`config.mk`:
```
export PLATFORM = asap7
export DESIGN_NAME = hello_seg_decode
export DESIGN_NICKNAME = d
export VERILOG_FILES = /design/src/rtl/hello_pkg.sv /design/src/rtl/hello_seg_decode.sv
export SDC_FILE = /design/constraint.sdc
export NUM_CORES = 1
export LEC_CHECK = 0
export BUFFER_PORTS_ARGS = -buffer_cell BUFx2_ASAP7_75t_R
export CAP_MARGIN = 20
export CORE_AREA = 0.8 0.8 4.9 5.1
export CORNER = WC
export DETAILED_ROUTE_END_ITERATION = 10
export DIE_AREA = 0 0 5.7 5.9
export PLACE_DENSITY_LB_ADDON = 0.2
export SLEW_MARGIN = 10
export SYNTH_ARGS = -nofsm -noshare
export SYNTH_HDL_FRONTEND = slang
export SYNTH_SLANG_ARGS = --single-unit
export TNS_END_PERCENT = 30
```
`constraint.sdc`:
```
# times in ps, capacitances in fF
create_clock -name vclk -period 130
set_input_delay 6.5 -clock vclk [all_inputs]
set_output_delay 6.5 -clock vclk [all_outputs]
set_load 2 [all_outputs]
```
`src/rtl/hello_pkg.sv`:
```
// Shared definitions for the HELLO letter-code link: letter codes, receiver
// states and the active-low gfedcba seven-segment images.
package hello_pkg;

    // Letter codes carried on the 3-bit link; 101..111 are illegal
    typedef enum logic [2:0] {
        BLANK = 3'b000,
        H     = 3'b001,
        E     = 3'b010,
        L     = 3'b011,
        O     = 3'b100
    } letter_t;

    // Receiver word-tracking states
    typedef enum logic [2:0] {
        IDLE   = 3'd0,
        GOT_H  = 3'd1,
        GOT_E  = 3'd2,
        GOT_L1 = 3'd3,
        GOT_L2 = 3'd4
    } rx_state_t;

    // Active-low segment images, bit order gfedcba
    localparam logic [6:0] SEG_BLANK = 7'b1111111;
    localparam logic [6:0] SEG_H     = 7'b0001001;
    localparam logic [6:0] SEG_E     = 7'b0000110;
    localparam logic [6:0] SEG_L     = 7'b1000111;
    localparam logic [6:0] SEG_O     = 7'b1000000;
    localparam logic [6:0] SEG_DASH  = 7'b0111111;

    // Number of letters matched so far in a given state
    function automatic logic [2:0] progress_of(input rx_state_t s);
        case (s)
            GOT_H:   progress_of = 3'd1;
            GOT_E:   progress_of = 3'd2;
            GOT_L1:  progress_of = 3'd3;
            GOT_L2:  progress_of = 3'd4;
            default: progress_of = 3'd0;
        endcase
    endfunction

    // Letter that advances the word from a given mid-word state
    function automatic letter_t expected_of(input rx_state_t s);
        case (s)
            GOT_H:   expected_of = E;
            GOT_E:   expected_of = L;
            GOT_L1:  expected_of = L;
            GOT_L2:  expected_of = O;
            default: expected_of = H;
        endcase
    endfunction

endpackage

```
`src/rtl/hello_seg_decode.sv`:
```
// Combinational letter-code to active-low seven-segment image; any code
// outside the letter set shows a dash.
module hello_seg_decode
    import hello_pkg::*;
(
    input  logic [2:0] i_code,
    output logic [6:0] o_seg
);

    logic [2:0] w_code;
    assign w_code = i_code;

    // Map each legal letter to its glyph, everything else to a dash
    always_comb begin
        o_seg = SEG_DASH;
        case (w_code)
            BLANK:   o_seg = SEG_BLANK;
            H:       o_seg = SEG_H;
            E:       o_seg = SEG_E;
            L:       o_seg = SEG_L;
            O:       o_seg = SEG_O;
            default: o_seg = SEG_DASH;
        endcase
    end

endmodule

```
==> results of run 1 <==
[worst max-delay path, stage by stage]
cell,delay [ps]
BUFx12f,21
NOR2x2,18
XNOR2x2,60
BUFx6f,29
[power breakdown]
group / internal (mW) / switching (mW) / total [mW]
combinational: 0.0166 / 0.00920 / 0.0258
sequential: 0 / 0 / 0
clock: 0 / 0 / 0
[stage by stage]
stage	util (%)	setup WS, ps	total power [mW]	setup TNS (ps)	hold slack [ps]
CTS	23.20	-11.40	0.02582	-43.28	84.97
global placement	18.40	-35.60	0.01852	-201.4	108.0
floorplan	-	7.459	0.01114	0	28.05
detailed placement	18.40	-35.79	0.01837	-201.4	108.2
global route	23.29	-15.70	0.02702	-67.28	88.50
finish	23.29	-11.17	0.02581	-41.42	85.26
[cell usage in the layout, fill, tap and decap left out]
cell type,netlist,final
BUFx6f,0,4
BUFx3,0,4
BUFx2,2,3
XNOR2x1,2,2
OR2x2,2,2
BUFx12f,0,2
INVx3,1,1
NOR2x2,0,1
XNOR2x2,1,1
AND2x4,1,1
AOI21x1,1,1
AO21x2,1,1
[cell families after synthesis]
family          after synthesis  synth area share (%)
buf+inv                       3                 16.13
compound gates                2                 16.13
xor+xnor                      3                 37.63
simple gates                  4                 30.11
[how the worst min path moves through the flow]
| stage | end | start |
|---|---|---|
| floorplan | o_seg[3] | i_code[2] |
| global placement | o_seg[1] | i_code[1] |
| detailed placement | o_seg[1] | i_code[1] |
| CTS | o_seg[1] | i_code[1] |
| global route | o_seg[1] | i_code[1] |
| finish | o_seg[1] | i_code[1] |
[layout make-up]
class	instances	area (sq um)	share of cell area, %
timing repair buffer	13	1.677	43.89
inverter	1	0.07290	1.908
multi-input combinational	9	1.196	31.30
tap	30	0.8748	22.90
[metal layers]
layer	up-vias	track usage (%)
M1	55	-
M2	56	2.148
M3	12	2.860
M4	8	0.2463
M5	0	1.445
M6	0	0
M7	-	0
[what timing repair did]
| item | 4_1_cts | 5_1_grt |
|---|---|---|
| resized for setup | 20 | 1 |
| setup buffers | 1 | 0 |
| setup endpoints to repair | 7 | 7 |
| hold buffers | 0 | 0 |
| hold endpoints to repair | 0 | 0 |
| cloned | 0 | 0 |
| pin swaps | 2 | 0 |
==> results.py, run 1 <==
metrics = {
    "timing": {
        "final_hold_viol_count": 0,
        "fin_crit_sh_pct": 108.6,
        "tightestPinTransition_ps": 25.56,
        "max_freq_mhz": 7084,
        "slew_violations": 0,
        "timing.slew.headroom_pct": 92.01,
        "setup_viol": 5,
        "rsz0062_at_grt": "yes",
        "layout_min_cycle_time_ps": 141.2,
        "worst_slack_ps": -11.17,
    },
    "floorplanning": {
        "ioPinCount": 10,
        "initial_utilization_pct": 8.267,
        "die_w_um": 5.700,
        "die_h_um": 5.900,
        "row_count": 15,
        "core-area_sq_um": 16.40,
        "die-area_sq_um": 33.63,
    },
    "route": {
        "wl_m2_um": 9,
        "wl_m3_um": 14,
        "vias": 131,
        "drt-pass1-iter-count": 1,
        "drc": 0,
        "detail-route-antenna-nets": 0,
        "drt_iter0_markers": 0,
        "wire_per_inst_um": 0.6226,
        "wl_um": 33,
        "routed_via_density": 2.472,
        "route.m4.wl_um": 2,
        "routed.top_layer": "M5",
    },
    "cells_and_area": {
        "layout-drive-gt1-share_pct": 86.96,
        "clkbuf_count": 0,
        "insertedDiodeCount": 0,
        "regArea_sq_um": 0,
        "fin_nets": 28,
        "seq_cells": 0,
        "n_fill_cell": 87,
        "design_area_sq_um": 3.820,
        "area_growth_syn_to_layout_pct": 181.7,
        "layoutNonFillerInstCount": 53,
    },
    "place": {
        "portBuffers": 10,
        "hpwl_um": 28.90,
        "gp_congestion": 0.4583,
        "dp_cells": 52,
        "post_dp_cell_area_sq_um": 3.018,
    },
    "status": {
        "violations": "setup timing",
        "status": "complete, but fails checks",
    },
    "synth": {
        "synth_top_area_cell": "XNOR2x1",
        "synth_area_sq_um": 1.356,
        "ys_types": 9,
        "synth_area_leaders": "XNOR2x1 (26%), OR2x2 (13%), XNOR2x2 (12%)",
        "syn_nets": 15,
        "synth_top_area_share_pct": 25.81,
        "syn_inst": 12,
        "synthTopCellsByCount": "BUFx2 (2), OR2x2 (2), XNOR2x1 (2)",
        "syn_avg_cell_area_sq_um": 0.1130,
        "synth_warnings": 1,
        "ys_seq_area_share_pct": 0,
    },
    "grt": {
        "grt_max_degree": 5,
        "grt_first_pass_wirelength_um": 59,
        "grt.total_usage_pct": 1.355,
        "first_global_vias": 152,
        "grt_overflow_total": 0,
    },
    "worst_setup_path": {
        "crit_path_start_kind": "input pin",
        "arrival_ps": 135,
        "required_ps": 124,
        "path_class": "in2out",
        "cp-startpoint": "i_code[0]",
        "endpoint": "o_seg[4]",
        "worstSetupEndpointType": "primary output",
        "worst-path-max-fanout": 3,
    },
    "power_and_ir_drop": {
        "p_leak_nw": 47.24,
        "irDropWorstVdd_uv": 1067,
        "p_per_area_nw_per_um2": 6756,
    },
    "flow_run": {
        "maxCapViolations": 0,
    },
    "worst_hold_path": {
        "hold_path_class": "in2out",
        "min_path_cells": 3,
    },
}
No activity file was read; power rests on OpenSTA's default activity.
==> run 2: changes to the inputs <==
Settings changed: BUFFER_PORTS_ARGS -buffer_cell BUFx2_ASAP7_75t_R to unset, DONT_BUFFER_PORTS set to 1, GPL_TIMING_DRIVEN set to 0.
Clock period 130 ps to 143 ps, I/O delays scaled along.
==> run 2 against run 1 <==
Effect of this change:
- the flow now finishes without violations
- power fell by 59%
- clock-buffer cell count stayed put
- global-route usage fell by 0.33 points
- critical endpoint is now o_seg[5]
- die area did not move
- critical path depth shrank 1
- non-clock buffer count decreased by 11
- via count decreased by 29%
- cell area is 40% lower
==> results.py, run 2 (same netlist as run 1, synthesis figures left out) <==
metrics = {
    "status": {
        "status": "finished, final reports clean",
    },
    "floorplanning": {
        "die_w_um": 5.700,
        "row_count": 15,
        "core-area_sq_um": 16.40,
        "die_h_um": 5.900,
        "die-area_sq_um": 33.63,
        "ioPinCount": 10,
        "initial_utilization_pct": 8.267,
    },
    "place": {
        "post-place-ws_ps": -0.9752,
        "dp_cells": 42,
        "hpwl_um": 30,
        "gp_congestion": 0.4583,
        "portBuffers": 0,
    },
    "route": {
        "routed_via_density": 2.214,
        "drt_iter0_markers": 0,
        "vias": 93,
        "detail-route-antenna-nets": 0,
        "drc": 0,
        "drt-pass1-iter-count": 1,
        "wire_per_inst_um": 0.7381,
        "wl_um": 31,
    },
    "grt": {
        "grt_max_degree": 5,
        "grt_first_pass_wirelength_um": 45,
        "grt_overflow_total": 0,
        "grt.total_usage_pct": 1.027,
        "first_global_vias": 104,
    },
    "timing": {
        "fin_crit_sh_pct": 89.09,
        "max_freq_mhz": 7850,
        "slew_violations": 0,
        "rsz0062_at_grt": "no",
        "setup_viol": 0,
        "worst_slack_ps": 15.61,
        "final_hold_viol_count": 0,
        "tightestPinTransition_ps": 42.95,
        "fin_setup_tns_ps": 0,
        "timing.slew.headroom_pct": 86.58,
        "layout_min_cycle_time_ps": 127.4,
    },
    "cells_and_area": {
        "clkbuf_count": 0,
        "layout-drive-gt1-share_pct": 75.00,
        "utilization_pct": 14.04,
        "multi_input_area_sq_um": 1.196,
        "insertedDiodeCount": 0,
        "final_cell_mix": "XNOR2x1 (2), OR2x2 (2)",
        "n_fill_cell": 81,
        "regArea_sq_um": 0,
        "fin_nets": 17,
        "area_growth_syn_to_layout_pct": 69.88,
        "layoutNonFillerInstCount": 42,
        "seq_cells": 0,
    },
    "worst_setup_path": {
        "worstSetupEndpointType": "primary output",
        "cp-startpoint": "i_code[1]",
        "required_ps": 136,
        "crit_path_start_kind": "input pin",
        "worst-path-max-fanout": 4,
        "arrival_ps": 120,
        "path_class": "in2out",
    },
    "power_and_ir_drop": {
        "irDropWorstVdd_uv": 556.2,
        "p_per_area_nw_per_um2": 4592,
        "p_leak_nw": 17.46,
        "p_total_uw": 10.58,
    },
    "clocking": {
        "cts_setup_buffers": 0,
    },
    "flow_run": {
        "maxCapViolations": 0,
    },
    "worst_hold_path": {
        "hold_path_class": "in2out",
        "hp-start": "i_code[2]",
        "min_path_cells": 1,
    },
}
==> run 2: cell types whose count changed in the layout (fill, tap and decap cells not counted) <==
cell     delta
BUFx6f      -4
BUFx3       -3
BUFx12f     -2
BUFx2       -2
==> run 2: repair_timing <==
action                                  in CTS  in global routing
endpoints found under the setup margin       1                  1
hold buffers                                 0                  0
pin swaps                                    1                  1
gates resized for setup                      1                  1
==> run 2: layer usage <==
layer	up-vias	GRT usage [%]	wire, um
M1	32	-	-
M2	42	0.9646	5
M3	10	2.959	18
M4	9	0.2463	1
M5	0	0.7884	5
M6	0	0	0
M7	-	0	0
==> run 2: critical path, cell delays in order <==
cell	delay (ps)
NOR2x2	16
XNOR2x2	62
BUFx3	34
==> run 2: final timing paths <==
| kind | endpoint | slack [ps] |
|---|---|---|
| worst max-delay path | o_seg[5] | 16 |
| worst min-delay path | o_seg[3] | 31 |
==> run 2: area by class of cell <==
| type | instances | share of cell area, % |
|---|---|---|
| Buffer | 2 | 6.962 |
| Tap cell | 30 | 37.97 |
| Inverter | 1 | 3.165 |
| Multi-Input combinational cell | 9 | 51.90 |
==> run 2: metrics by stage <==
step,area (sq um),hold slack [ps]
CTS,2.245,32.27
detailed placement,2.231,32.27
global route,2.304,32.22
floorplan,1.356,29.35
finish,2.304,31.26
global placement,2.231,32.40
==> run 2: report_power, final <==
group	internal, mW	switching (mW)	total (mW)
clock	0	0	0
sequential	0	0	0
combinational	0.00562	0.00494	0.0106
total	0.00562	0.00494	0.0106
==> run 3: changes to the inputs <==
Settings changed: ABC_AREA set to 0.
Clock period 143 ps to 120 ps, I/O delays scaled along.
==> run 3 against run 2 <==
Effect of this change:
- die area did not move
- core utilization increased by 0.80 points
- global-route usage hardly changed
- clock-buffer cell count did not move
- setup slack lost 15 ps
- routed wire length is 9.7% lower
- flip-flop and latch count stayed put
- power is 32% higher
- critical path type unchanged
- largest cell class unchanged
- highest routed layer unchanged
==> results.py, run 3 (same netlist as run 1, synthesis figures left out) <==
metrics = {
    "route": {
        "wl_um": 28,
        "wire_per_inst_um": 0.6512,
        "vias": 100,
        "wl_m2_um": 7,
        "drc": 0,
        "routed_via_density": 2.326,
        "detail-route-antenna-nets": 0,
        "drt_iter0_markers": 0,
        "wl_m3_um": 12,
        "route.m4.wl_um": 3,
        "drt-pass1-iter-count": 1,
    },
    "cells_and_area": {
        "fin_nets": 18,
        "clkbuf_count": 0,
        "regArea_sq_um": 0,
        "seq_cells": 0,
        "area_growth_syn_to_layout_pct": 79.56,
        "final_cell_mix": "XNOR2x1 (2), OR2x2 (2), BUFx2 (2)",
        "utilization_pct": 14.84,
        "n_fill_cell": 88,
        "insertedDiodeCount": 0,
        "layout-drive-gt1-share_pct": 76.92,
    },
    "floorplanning": {
        "die-area_sq_um": 33.63,
        "die_w_um": 5.700,
        "row_count": 15,
        "ioPinCount": 10,
        "initial_utilization_pct": 8.267,
        "die_h_um": 5.900,
        "core-area_sq_um": 16.40,
    },
    "worst_hold_path": {
        "hold_path_class": "in2out",
    },
    "timing": {
        "rsz0062_at_grt": "yes",
        "holdWs_ps": 28.56,
        "tightestPinTransition_ps": 41.69,
        "final_hold_viol_count": 0,
        "setup_viol": 0,
        "timing.slew.headroom_pct": 86.97,
        "layout_min_cycle_time_ps": 118.9,
        "max_freq_mhz": 8409,
        "fin_crit_sh_pct": 99.10,
        "slew_violations": 0,
    },
    "place": {
        "hpwl_um": 26.80,
        "portBuffers": 0,
        "gp_congestion": 0.4583,
    },
    "power_and_ir_drop": {
        "p_per_area_nw_per_um2": 5739,
        "irDropWorstVdd_uv": 873.1,
        "p_leak_nw": 20.23,
    },
    "grt": {
        "grt.total_usage_pct": 1.027,
        "m4_usage_pct": 0.3695,
        "grt_overflow_total": 0,
        "grt_util_m3_pct": 1.972,
        "grt_first_pass_wirelength_um": 46,
        "first_global_vias": 98,
        "grt.busiest_layer": "M3",
        "grt_max_degree": 5,
        "m2_usage_pct": 1.824,
    },
    "worst_setup_path": {
        "endpoint": "o_seg[5]",
        "cp-startpoint": "i_code[0]",
        "arrival_ps": 113,
        "required_ps": 114,
        "worst-path-max-fanout": 4,
        "path_class": "in2out",
        "crit_path_start_kind": "input pin",
        "worstSetupEndpointType": "primary output",
    },
    "status": {
        "status": "finished, final reports clean",
    },
    "flow_run": {
        "maxCapViolations": 0,
    },
    "clocking": {
        "cts_hold_buf": 0,
    },
}
[run 3: changes by cell type in the layout (fill, tap and decap cells not counted)]
cell / delta
BUFx2: +1
BUFx6f: +1
BUFx3: -1
[run 3: critical path, cell delays in order]
cell	delay, ps
NOR2x2	13
XNOR2x2	62
BUFx6f	31
[run 3: repair_timing]
| item | in CTS | in global routing |
|---|---|---|
| setup buffers | 1 | 0 |
| gates resized for setup | 1 | 0 |
| endpoints found under the setup margin | 1 | 1 |
| pin swaps | 2 | 0 |
[run 3: how the worst min path moves through the flow]
| stage | end | slack [ps] | cells past startpoint | from |
|---|---|---|---|---|
| 6_report | o_seg[3] | 29 | 1 | i_code[2] |
| 5_1_grt | o_seg[3] | 30 | 1 | i_code[2] |
| 4_1_cts | o_seg[3] | 29 | 1 | i_code[2] |
| 3_5_place_dp | o_seg[3] | 29 | 1 | i_code[2] |
| 3_3_place_gp | o_seg[3] | 30 | 1 | i_code[2] |
| 2_1_floorplan | o_seg[3] | 27 | 1 | i_code[2] |
[run 3: report_power, final]
part / switching [mW] / total, mW / internal, mW / leakage, nW
Combinational: 0.00616 / 0.0140 / 0.00779 / 20.2
Sequential: 0 / 0 / 0 / 0
Clock: 0 / 0 / 0 / 0
[run 3: layout make-up]
type / count / area [sq um] / share of cell area (%)
Buffer: 2 / 0.2187 / 8.982
Timing Repair Buffer: 1 / 0.07290 / 2.994
Inverter: 1 / 0.07290 / 2.994
Tap cell: 30 / 0.8748 / 35.93
Multi-Input combinational cell: 9 / 1.196 / 49.10
[run 3: metal layers]
layer	share of wire (%)	vias to the layer above
M1	-	33
M2	25	47
M3	43	14
M4	11	6
M5	21	0
M6	0	0
M7	0	-
[run 3: through the flow]
step	area (sq um)	setup slack, ps	total power, mW	TNS (ps)	std cells
after floorplan	1.429	-1.541	0.01206	-1.541	12
after global placement	2.304	-6.091	0.01279	-6.091	42
after detailed placement	2.304	-6.418	0.01280	-6.418	42
after CTS	2.435	0.1355	0.01418	0	43
after global routing	2.435	-2.329	0.01462	-2.329	43
final	2.435	1.076	0.01397	0	43
